==> config.mk <==
export PLATFORM = asap7
export DESIGN_NAME = pulse_train_gen_flat
export DESIGN_NICKNAME = d
export VERILOG_FILES = /design/src/rtl/pulse_train_gen_if.sv /design/src/rtl/pulse_train_gen.sv /design/src/flat_wrapper.sv
export SDC_FILE = /design/constraint.sdc
export NUM_CORES = 1
export LEC_CHECK = 0
export ABC_AREA = 1
export BUFFER_PORTS_ARGS = -buffer_cell BUFx2_ASAP7_75t_R
export CAP_MARGIN = 20
export CORE_ASPECT_RATIO = 0.8
export CORE_MARGIN = 1
export CORE_UTILIZATION = 64
export CORNER = BC
export DETAILED_ROUTE_END_ITERATION = 12
export GPL_ROUTABILITY_DRIVEN = 0
export MAX_ROUTING_LAYER = M5
export PLACE_DENSITY = 0.87
export RECOVER_POWER = 25
export SLEW_MARGIN = 15
export SYNTH_ARGS = -nofsm -noshare
export SYNTH_HDL_FRONTEND = slang
export SYNTH_SLANG_ARGS = --single-unit
==> constraint.sdc <==
# times in ps, capacitances in fF
create_clock -name clk -period 580 [get_ports clk]
set_clock_uncertainty 15 [all_clocks]
set_input_delay 174 -clock clk [delete_from_list [all_inputs] [get_ports clk]]
set_output_delay 174 -clock clk [all_outputs]
set_load 2 [all_outputs]
==> src/rtl/pulse_train_gen_if.sv <==
// Control/status bundle between a pulse-train requester and pulse_train_gen.
// Handshake: start is accepted on a rising clk edge only while busy=0; stop is honoured only while busy=1.
// done pulses for exactly one cycle with busy=0, and a new start may be accepted in that same cycle.
interface pulse_train_gen_if #(
    parameter int CNT_W = 8
);
    logic             start;
    logic [CNT_W-1:0] count_in;
    logic             stop;
    logic             pulse_out;
    logic             busy;
    logic             done;
    logic [CNT_W-1:0] sent;

    modport master (
        output start,
        output count_in,
        output stop,
        input  pulse_out,
        input  busy,
        input  done,
        input  sent
    );

    modport slave (
        input  start,
        input  count_in,
        input  stop,
        output pulse_out,
        output busy,
        output done,
        output sent
    );
endinterface

==> src/rtl/pulse_train_gen.sv <==
// Emits a train of fixed-width, synchronizer-safe pulses on pulse_out, with graceful stop and a done strobe.
// Optional feature macro PULSE_TRAIN_CONT_EN: a start with count_in=0 runs a continuous train until stop.
module pulse_train_gen #(
    parameter int CNT_W       = 8,
    parameter int HIGH_CYCLES = 3,
    parameter int LOW_CYCLES  = 3
) (
    input  logic                     clk,
    input  logic                     reset,
    pulse_train_gen_if.slave         bus,
    output logic [1:0]               dbg_state
);

    typedef enum logic [1:0] {
        IDLE = 2'd0,
        HIGH = 2'd1,
        LOW  = 2'd2
    } state_t;

    localparam logic [7:0] HIGH_LAST = 8'(HIGH_CYCLES - 1);
    localparam logic [7:0] LOW_LAST  = 8'(LOW_CYCLES - 1);

    state_t           state_q, state_d;
    logic [7:0]       phase_q, phase_d;
    logic [CNT_W-1:0] remaining_q, remaining_d;
    logic [CNT_W-1:0] sent_q, sent_d;
    logic             pulse_q, pulse_d;
    logic             busy_q, busy_d;
    logic             done_q, done_d;
    logic             stop_pend_q, stop_pend_d;
`ifdef PULSE_TRAIN_CONT_EN
    logic             cont_q, cont_d;
`endif

    logic stop_eff;
    logic more_pulses;

    // A stop arriving on the very edge that closes a LOW phase must still end the train.
    assign stop_eff = stop_pend_q | bus.stop;

`ifdef PULSE_TRAIN_CONT_EN
    assign more_pulses = cont_q | (remaining_q != '0);
`else
    assign more_pulses = (remaining_q != '0);
`endif

    always_comb begin
        state_d     = state_q;
        phase_d     = phase_q;
        remaining_d = remaining_q;
        sent_d      = sent_q;
        pulse_d     = pulse_q;
        busy_d      = busy_q;
        done_d      = 1'b0;
        stop_pend_d = stop_pend_q;
`ifdef PULSE_TRAIN_CONT_EN
        cont_d      = cont_q;
`endif

        case (state_q)
            IDLE: begin
                if (bus.start) begin
                    sent_d = '0;
`ifdef PULSE_TRAIN_CONT_EN
                    // Zero count means run forever; remaining is unused in that mode.
                    state_d     = HIGH;
                    phase_d     = '0;
                    pulse_d     = 1'b1;
                    busy_d      = 1'b1;
                    sent_d      = CNT_W'(1);
                    stop_pend_d = 1'b0;
                    cont_d      = (bus.count_in == '0);
                    remaining_d = (bus.count_in == '0) ? '0 : bus.count_in - CNT_W'(1);
`else
                    if (bus.count_in != '0) begin
                        state_d     = HIGH;
                        phase_d     = '0;
                        pulse_d     = 1'b1;
                        busy_d      = 1'b1;
                        sent_d      = CNT_W'(1);
                        stop_pend_d = 1'b0;
                        remaining_d = bus.count_in - CNT_W'(1);
                    end else begin
                        done_d = 1'b1;
                    end
`endif
                end
            end

            HIGH: begin
                if (bus.stop) begin
                    stop_pend_d = 1'b1;
                end
                if (phase_q == HIGH_LAST) begin
                    state_d = LOW;
                    phase_d = '0;
                    pulse_d = 1'b0;
                end else begin
                    phase_d = phase_q + 8'd1;
                end
            end

            LOW: begin
                if (bus.stop) begin
                    stop_pend_d = 1'b1;
                end
                if (phase_q == LOW_LAST) begin
                    phase_d = '0;
                    if (more_pulses && !stop_eff) begin
                        state_d = HIGH;
                        pulse_d = 1'b1;
                        sent_d  = sent_q + CNT_W'(1);
`ifdef PULSE_TRAIN_CONT_EN
                        if (!cont_q) begin
                            remaining_d = remaining_q - CNT_W'(1);
                        end
`else
                        remaining_d = remaining_q - CNT_W'(1);
`endif
                    end else begin
                        state_d     = IDLE;
                        busy_d      = 1'b0;
                        done_d      = 1'b1;
                        stop_pend_d = 1'b0;
                        remaining_d = '0;
`ifdef PULSE_TRAIN_CONT_EN
                        cont_d      = 1'b0;
`endif
                    end
                end else begin
                    phase_d = phase_q + 8'd1;
                end
            end

            default: begin
                state_d     = IDLE;
                phase_d     = '0;
                pulse_d     = 1'b0;
                busy_d      = 1'b0;
                stop_pend_d = 1'b0;
            end
        endcase
    end

    always_ff @(posedge clk or negedge reset) begin
        if (!reset) begin
            state_q     <= IDLE;
            phase_q     <= '0;
            remaining_q <= '0;
            sent_q      <= '0;
            pulse_q     <= 1'b0;
            busy_q      <= 1'b0;
            done_q      <= 1'b0;
            stop_pend_q <= 1'b0;
`ifdef PULSE_TRAIN_CONT_EN
            cont_q      <= 1'b0;
`endif
        end else begin
            state_q     <= state_d;
            phase_q     <= phase_d;
            remaining_q <= remaining_d;
            sent_q      <= sent_d;
            pulse_q     <= pulse_d;
            busy_q      <= busy_d;
            done_q      <= done_d;
            stop_pend_q <= stop_pend_d;
`ifdef PULSE_TRAIN_CONT_EN
            cont_q      <= cont_d;
`endif
        end
    end

    assign bus.pulse_out = pulse_q;
    assign bus.busy      = busy_q;
    assign bus.done      = done_q;
    assign bus.sent      = sent_q;
    assign dbg_state     = state_q;

endmodule
==> src/flat_wrapper.sv <==
// flat-port wrapper written by rule: the top's interface ports become plain ports
module pulse_train_gen_flat 
#(
    parameter int CNT_W       = 8,
    parameter int HIGH_CYCLES = 3,
    parameter int LOW_CYCLES  = 3
)
  (clk, reset, dbg_state, bus_start, bus_count_in, bus_stop, bus_pulse_out, bus_busy, bus_done, bus_sent);
  pulse_train_gen_if #(.CNT_W(CNT_W)) bus_i ();
  input  logic clk;
  input  logic reset;
  output logic [1:0] dbg_state;
  input wire logic [$bits(bus_i.start)-1:0] bus_start;
  input wire logic [$bits(bus_i.count_in)-1:0] bus_count_in;
  input wire logic [$bits(bus_i.stop)-1:0] bus_stop;
  output wire logic [$bits(bus_i.pulse_out)-1:0] bus_pulse_out;
  output wire logic [$bits(bus_i.busy)-1:0] bus_busy;
  output wire logic [$bits(bus_i.done)-1:0] bus_done;
  output wire logic [$bits(bus_i.sent)-1:0] bus_sent;
  assign bus_i.start = bus_start;
  assign bus_i.count_in = bus_count_in;
  assign bus_i.stop = bus_stop;
  assign bus_pulse_out = bus_i.pulse_out;
  assign bus_busy = bus_i.busy;
  assign bus_done = bus_i.done;
  assign bus_sent = bus_i.sent;
  pulse_train_gen #(.CNT_W(CNT_W), .HIGH_CYCLES(HIGH_CYCLES), .LOW_CYCLES(LOW_CYCLES)) u_core (.clk(clk), .reset(reset), .bus(bus_i), .dbg_state(dbg_state));
endmodule
**Word level (Yosys, flattened, before mapping)**

Index checks and enable logic that the tools add are counted.
W data, S select, Z words.

- Register bits after elaboration: 30
- Bits of input ports: 12
- Output and inout bits: 13
- Logic and storage cells: 76

- $add $sub $neg: 4
- Equal/unequal tests: 9
- Multiplexer cells: 40
- Bitwise gates (word level): 2
- Reductions and logical operators: 13

Operator list:

| cell | count |
|---|---|
| $mux W8 | 10 |
| $pmux W8 S2 | 3 |
| $mux W1 | 18 |
| $add A8 B1 Y8 const B | 2 |
| $reduce_bool A8 Y1 | 2 |
| $sub A8 B1 Y8 const B | 2 |
| $reduce_and A4 Y1 | 3 |
| $reduce_and A5 Y1 | 2 |
| $pmux W1 S3 | 3 |
| $eq A8 B2 Y1 const B | 1 |
| $mux W2 | 4 |
| $ne A2 B1 Y1 const B | 4 |
| $pmux W2 S3 | 1 |
| $ne A2 B2 Y1 const B | 2 |
| $eq A2 B1 Y1 const B | 1 |
| $eq A2 B2 Y1 const B | 1 |
| $logic_not A2 Y1 | 1 |
| $pmux W1 S2 | 1 |
| $reduce_and A2 Y1 | 1 |
| $reduce_bool A2 Y1 | 1 |
| $reduce_or A2 Y1 | 1 |
| $logic_and A1 B1 Y1 | 1 |
| $logic_not A1 Y1 | 1 |
| $not A1 Y1 | 1 |
| $or A1 B1 Y1 | 1 |

**Logic depth before layout (Yosys ltp)**

Gate-level depths: netlist of the first run.

- Depth in word-level cells: 6
- Mapped depth: 9
- Gate-level depth less buffers: 9

**Worst setup path after synthesis of the first run**

OpenSTA, ideal clock, no wires.

- Path kind: input-to-reg
- Start point: in bus_count_in[2]
- End point: reg u_core.pulse_q (netlist: u_core.bus.pulse_out)
- Library setup time: 15.0 ps
- Data arrival time: 296.9 ps
- Required time: 550.0 ps
- Path slack: 253.1 ps
- Stages: 8
- Path buffers: 0
- Path through: NOR2x1 > NAND2x2 > NOR2x2 > OAI21x1 > NAND2x2 > INVx2 > NAND2x1 > NAND2x1

- Longest elaborated chain between the ends: 3

RTL lines:

| element | line | RTL |
|---|---|---|
| start, declared | flat_wrapper.sv:14 | `input wire logic [$bits(bus_i.count_in)-1:0] bus_count_in;` |
| $reduce_bool A8 Y1 | pulse_train_gen.sv:75 | `if (bus.count_in != '0) begin` |
| $ne A2 B1 Y1 (no source line) | n/a |  |
| $reduce_and A5 Y1 (no source line) | n/a |  |
| end signal, assigned | pulse_train_gen.sv:163 | `pulse_q <= pulse_d;` |
| end, declared | pulse_train_gen.sv:27 | `logic pulse_q, pulse_d;` |

Every way passes these cells.
A chain may end at the register's enable or synchronous reset.

**Worst setup path after layout of the first run**

- Start point: reg u_core.sent_q[0] (netlist: u_core.bus.sent[0])
- End point: out bus_sent[0]

RTL lines:

| element | line | RTL |
|---|---|---|
| start, declared | pulse_train_gen.sv:26 | `logic [CNT_W-1:0] sent_q, sent_d;` |
| start signal, assigned | pulse_train_gen.sv:162 | `sent_q <= sent_d;` |
| end, declared | flat_wrapper.sv:19 | `output wire logic [$bits(bus_i.sent)-1:0] bus_sent;` |

No word-level cell between the ends.

==> results.json, run 1 <==
{
  "final_common_cell": "NAND2x1",
  "synthCells": 245,
  "p_sw_share_pct": 49.4,
  "rows": 23,
  "yosys_warnings": 1,
  "relSlewSlack_pct": 69.9,
  "die_w_um": 9.91,
  "ios": 25,
  "n_antenna_cell": 0,
  "comb_power_share_pct": 59.2,
  "clk_path_buf_depth": 2,
  "cts_tree": "built",
  "cap_violations": 0,
  "place_area_um2": 36.2,
  "drive_gt1_share_pct": 25.3,
  "die_h_um": 8.33,
  "pwr-share-seq_pct": 27.9,
  "intPower_uw": 232,
  "peakVddDrop_mv": 4.51,
  "hold_violations": 0,
  "yosysUniqueCellTypes": 25,
  "reg2reg_from": "u_core.dbg_state[1]$_DFFE_PN0P_",
  "avgViaCountPerCell": 5.97,
  "initial_utilization_pct": 65.5,
  "numPortBuffers": 24,
  "grt_start_max_net_pins": 31,
  "path_depth": 2,
  "path_clk_slew_ps": 22,
  "grt_use_total_pct": 10.5,
  "worst-path-buf-inv": 2,
  "drt_iter0_markers": 57,
  "ant_nets": 0,
  "critPathMaxFanout": 4,
  "rr_worst_depth": 5,
  "nNetsFinal": 315,
  "crit_chain": "INVx1, BUFx2",
  "htreeDepth": 2,
  "ys_seq_area_share_pct": 35.5,
  "slowest_stage": "DFFASRHQNx1",
  "cp_data_required_time_ps": 391,
  "wire_per_inst_um": 1.39,
  "synth_top_area_share_pct": 35.5,
  "tns_ps": 0,
  "clock-sinks": 30,
  "switchingPower_uw": 226,
  "fin_crit_ps": 331,
  "fin_crit_sh_pct": 57.0,
  "synthToLayoutAreaGrowth_pct": 15.5,
  "ctsHoldBuffers": 0,
  "cp-end-kind": "output port",
  "fill_cells": 260,
  "synth_top_area_cell": "DFFASRHQNx1",
  "grt_pass1_wl_um": 840,
  "die-area_um2": 82.5,
  "layout_common_cells": "NAND2x1, INVx1, BUFx2, DFFASRHQNx1, TIEHIx1",
  "cts-root-buf": "BUFx2",
  "hold_path_class": "flip-flop to flip-flop",
  "regArea_um2": 11.4,
  "wirelength_um": 488,
  "synthesis.area_um2": 32.0,
  "leakage_uw": 0.0182,
  "core_um2": 49.0,
  "setup_slack_ps": 249,
  "grt_pass1_vias": 1921,
  "preCtsSetupSlack_ps": 219,
  "vias": 2088,
  "drtPass1Iterations": 2,
  "critPathArrivalTime_ps": 142,
  "synth_seq_cells": 30,
  "tightest_slew_ps": 96.4,
  "cts_resized": 0,
  "stdcell_area_um2": 37.0,
  "clkPwrFrac_pct": 13.0,
  "grt_overflow": 0,
  "drc_errors": 0,
  "dp_hpwl_um": 390,
  "cts_made_buffers": 5,
  "max_stage_delay_ps": 56,
  "critPathCapture": "bus_sent[0]",
  "yosys-top-cells-area": "DFFASRHQNx1, NAND2x1, OAI21x1, NOR2x1, AO21x1",
  "postCtsSetupBuffers": 0,
  "syn_area_per_cell_um2": 0.131,
  "path_delay_family": "flip-flops",
  "crit_path_start_kind": "flip-flop",
  "r2r_slack_ps": 320,
  "clk_latency_ps": 37,
  "rsz0062_at_grt": "no",
  "drv_slew": 0,
  "crit_path_start": "u_core.bus.sent[0]$_DFFE_PN0P_",
  "p_total_uw": 458,
  "utilization_pct": 75.6,
  "multi_input_area_um2": 18.6,
  "critPathKind": "flip-flop to output port",
  "outcome": "finished, final reports clean",
  "max_clock_freq_mhz": 3020,
  "r2r_end": "u_core.bus.sent[6]$_DFFE_PN0P_",
  "setup_viol": 0,
  "power_density_nw_per_um2": 12400
}
[per-stage QoR]
step / hold slack (ps) / cells
CTS: 27.7 / 350
floorplan: 24.0 / 274
global placement: 26.1 / 342
finish: 27.8 / 350
detailed placement: 27.6 / 342
global route: 28.7 / 350
[layer usage]
layer / GRT usage [%] / up-vias / wire length [um]
M7: - / - / 0
M6: - / 0 / 0
M5: 2.49 / 0 / 15
M4: 2.25 / 14 / 43
M3: 15.2 / 95 / 235
M2: 19.3 / 1115 / 193
M1: - / 864 / -
[final cells by class]
type	count	share of cell area [%]
multi-input combinational	173	50.2
timing repair buffer	24	4.73
tap	46	3.62
inverter	39	4.92
clock buffer	8	2.28
tie	30	3.54
sequential	30	30.7
[power by group through the flow]
| stage | Combinational (uW) | Clock (uW) | Sequential, uW |
|---|---|---|---|
| 6_report | 271 | 59.3 | 128 |
| 5_1_grt | 284 | 62.8 | 130 |
| 4_1_cts | 272 | 60.2 | 128 |
| 3_5_place_dp | 271 | 0 | 130 |
| 3_3_place_gp | 269 | 0 | 129 |
| 2_1_floorplan | 245 | 0 | 127 |
[worst reg2reg max path: cells and delay by family, from the launching register on]
family	cells	stage delay [ps]
flip-flops	1	62
AND/OR/NAND/NOR	3	114
AO/OA/AOI/OAI	2	55
[worst min-delay path by stage]
stage                                           to  cells past startpoint  slack (ps)                           start
finish              u_core.bus.sent[7]$_DFFE_PN0P_                      1          28  u_core.bus.sent[7]$_DFFE_PN0P_
global route        u_core.bus.sent[7]$_DFFE_PN0P_                      1          29  u_core.bus.sent[7]$_DFFE_PN0P_
CTS                 u_core.bus.sent[7]$_DFFE_PN0P_                      1          28  u_core.bus.sent[7]$_DFFE_PN0P_
detailed placement  u_core.bus.sent[7]$_DFFE_PN0P_                      1          28  u_core.bus.sent[7]$_DFFE_PN0P_
global placement    u_core.bus.sent[7]$_DFFE_PN0P_                      1          26  u_core.bus.sent[7]$_DFFE_PN0P_
floorplan           u_core.bus.sent[7]$_DFFE_PN0P_                      1          24  u_core.bus.sent[7]$_DFFE_PN0P_
[cell families (layout without fill, tap and decap cells)]
kind of cell | after synthesis | after routing | synth area share (%)
DFF | 30 | 30 | 35.5
xor gates and xnor gates | 10 | 10 | 5.00
buffers and inverters | 41 | 71 | 6.41
and+or+nand+nor | 95 | 95 | 29.7
other | 1 | 30 | 0.136
AOI/OAI and AO/OA | 68 | 68 | 23.3
[flip-flops by register name, indices dropped and copies added, names as in the netlist]
register / cells
u_core.phase_q: 8
u_core.bus.done: 1
u_core.remaining_q: 8
u_core.bus.pulse_out: 1
u_core.bus.busy: 1
u_core.stop_pend_q: 1
u_core.dbg_state: 2
u_core.bus.sent: 8
[cell usage after synthesis]
cell          n
AND3x1        3
TIEHIx1       1
NOR2x2        5
NAND3x1       4
XNOR2x2       2
AND2x2        8
INVx1        33
AOI22x1       1
INVx3         2
BUFx6f        1
OR2x2         2
AND4x1        2
NOR2x1       24
XOR2x2        8
NAND2x1      37
AO21x1       19
OAI22x1       2
BUFx3         1
AOI21x1      14
OA21x2        4
DFFASRHQNx1  30
AO22x1        4
NAND2x2      10
OAI21x1      24
INVx2         4
Note: power is estimated with default switching activity, not from simulation.
==> run 2, diff against run 1 <==
ABC_AREA = 0   (was 1)
CORE_UTILIZATION = 59   (was 64)
PLACE_DENSITY = 0.82   (was 0.87)
clock period = 341 ps   (was 580 ps; I/O delays follow)
==> run 2 against run 1 <==
Effect of this change: global-route usage rose by 0.55 points; synthesized cell count is 15% lower; first-iteration DRC count increased by 14%; worst setup slack got worse by 180 ps; sequential share of layout area grew 3.5 points; area after synthesis is 11% lower; critical endpoint is now dbg_state[0]; largest power group unchanged; highest routed layer unchanged.
==> results.json, run 2 <==
{
  "htreeDepth": 2,
  "postCtsSetupBuffers": 0,
  "synth_top_cells_by_count": "DFFASRHQNx1, INVx1, AO21x1, OA21x2, AND3x1",
  "yosysMostFrequentCell": "DFFASRHQNx1",
  "die_h_um": 8.22,
  "wl_m3_um": 246,
  "critPathArrivalTime_ps": 156,
  "wire_per_inst_um": 1.76,
  "cts_made_buffers": 5,
  "synthArstFlopShare_pct": 100,
  "ys_seq_area_share_pct": 39.9,
  "synth_seq_cells": 30,
  "clk_latency_ps": 37,
  "n_antenna_cell": 0,
  "fin_crit_ps": 273,
  "dp_hpwl_um": 412,
  "avgViaCountPerCell": 7.20,
  "ios": 25,
  "clock-sinks": 30,
  "hold_violations": 0,
  "initial_utilization_pct": 62.2,
  "tightest_slew_ps": 97.9,
  "wirelength_um": 547,
  "ant_nets": 0,
  "clk_path_buf_depth": 2,
  "critPathKind": "flip-flop to output port",
  "cts_tree": "built",
  "stdcell_area_um2": 33.2,
  "cp_data_required_time_ps": 224,
  "setup_viol": 0,
  "synthesis.area_um2": 28.5,
  "fin_crit_sh_pct": 80.0,
  "synthToLayoutAreaGrowth_pct": 16.5,
  "synth_top_area_cell": "DFFASRHQNx1",
  "crit_path_start_kind": "flip-flop",
  "yosys-top-cells-area": "DFFASRHQNx1, AO21x1, OA21x2, INVx1, OAI21x1",
  "worst-path-buf-inv": 2,
  "cp-end-kind": "output port",
  "grt_overflow": 0,
  "grt_start_max_net_pins": 31,
  "yosys_warnings": 1,
  "path_clk_slew_ps": 22,
  "place_area_um2": 32.4,
  "critPathMaxFanout": 10,
  "grt_use_total_pct": 11.0,
  "wl_m2_um": 219,
  "cts_resized": 0,
  "peakVddDrop_mv": 5.23,
  "die-area_um2": 80.3,
  "synth_top_area_share_pct": 39.9,
  "cap_violations": 0,
  "rsz0062_at_grt": "no",
  "core_um2": 45.9,
  "nNetsFinal": 277,
  "utilization_pct": 72.4,
  "grt_pass1_vias": 1882,
  "layout_common_cells": "BUFx2, DFFASRHQNx1, TIEHIx1, INVx1, AO21x1",
  "vias": 2231,
  "tns_ps": 0,
  "m4_wirelength_um": 67,
  "hold_path_class": "flip-flop to flip-flop",
  "relSlewSlack_pct": 69.4,
  "synthCells": 209,
  "drtPass1Iterations": 3,
  "leakage_uw": 0.0168,
  "path_delay_family": "flip-flops",
  "slowest_stage": "DFFASRHQNx1",
  "ctsHoldBuffers": 0,
  "outcome": "finished, final reports clean",
  "drt_iter0_markers": 65,
  "synthFlopType": "DFFASRHQNx1",
  "yosysUniqueCellTypes": 33,
  "power_density_nw_per_um2": 18500,
  "numPortBuffers": 24,
  "top_layer": "M5",
  "cts-root-buf": "BUFx2",
  "p_total_uw": 614,
  "syn_area_per_cell_um2": 0.136,
  "rows": 22,
  "crit_chain": "INVx1, BUFx2",
  "drive_gt1_share_pct": 29.7,
  "drv_slew": 0,
  "max_stage_delay_ps": 68,
  "max_clock_freq_mhz": 3660,
  "drc_errors": 0,
  "grt_pass1_wl_um": 873,
  "die_w_um": 9.77
}
==> run 2: routing by layer <==
metal	vias up	GRT usage (%)
M1	837	-
M2	1191	22.2
M3	184	14.8
M4	19	2.29
M5	0	2.20
M6	0	-
M7	-	-
==> run 2: logic make-up after synthesis <==
group / synth area share (%)
buf+inv: 6.03
simple gates: 23.3
flops: 39.9
xor+xnor: 2.81
other cells: 0.153
compound gates: 27.8
==> run 2: cell type report <==
| cell class | count | area, um^2 |
|---|---|---|
| inverter | 27 | 1.20 |
| fill | 261 | 12.6 |
| sequential | 30 | 11.4 |
| multi-input combinational | 146 | 15.4 |
| tie | 30 | 1.31 |
| tap | 44 | 1.28 |
| clock buffer | 8 | 0.846 |
| timing repair buffer | 25 | 1.84 |
==> run 2: path summary, 6_finish.rpt <==
check / start / endpoint / slack [ps] / depth (start not counted)
max: u_core.dbg_state[0]$_DFFE_PN0P_ / dbg_state[0] / 68 / 2
min: u_core.remaining_q[4]$_DFFE_PN0P_ / u_core.remaining_q[4]$_DFFE_PN0P_ / 25 / 1
max reg2reg: u_core.phase_q[4]$_DFFE_PN0P_ / u_core.bus.sent[4]$_DFFE_PN0P_ / 93 / 5
min reg2reg: u_core.remaining_q[4]$_DFFE_PN0P_ / u_core.remaining_q[4]$_DFFE_PN0P_ / 25 / 1
max in group asynchronous: reset / u_core.phase_q[2]$_DFFE_PN0P_ / 226 / 1
min in group asynchronous: reset / u_core.phase_q[5]$_DFFE_PN0P_ / 60 / 1
==> run 2: stage by stage <==
| step | hold slack (ps) | instances | setup WS (ps) |
|---|---|---|---|
| after floorplan | 21.8 | 238 | 68.3 |
| after global placement | 24.9 | 302 | 47.7 |
| after detailed placement | 25.0 | 302 | 46.2 |
| after CTS | 25.3 | 310 | 69.2 |
| after global routing | 27.6 | 310 | 62.5 |
| final | 25.5 | 310 | 68.1 |
==> run 2: where the power goes <==
group / total (uW) / switching, uW / leakage, uW / internal, uW
sequential: 209 / 51.6 / 0.00326 / 158
clock: 101 / 44.7 / 0.000641 / 56.2
combinational: 304 / 159 / 0.0129 / 145
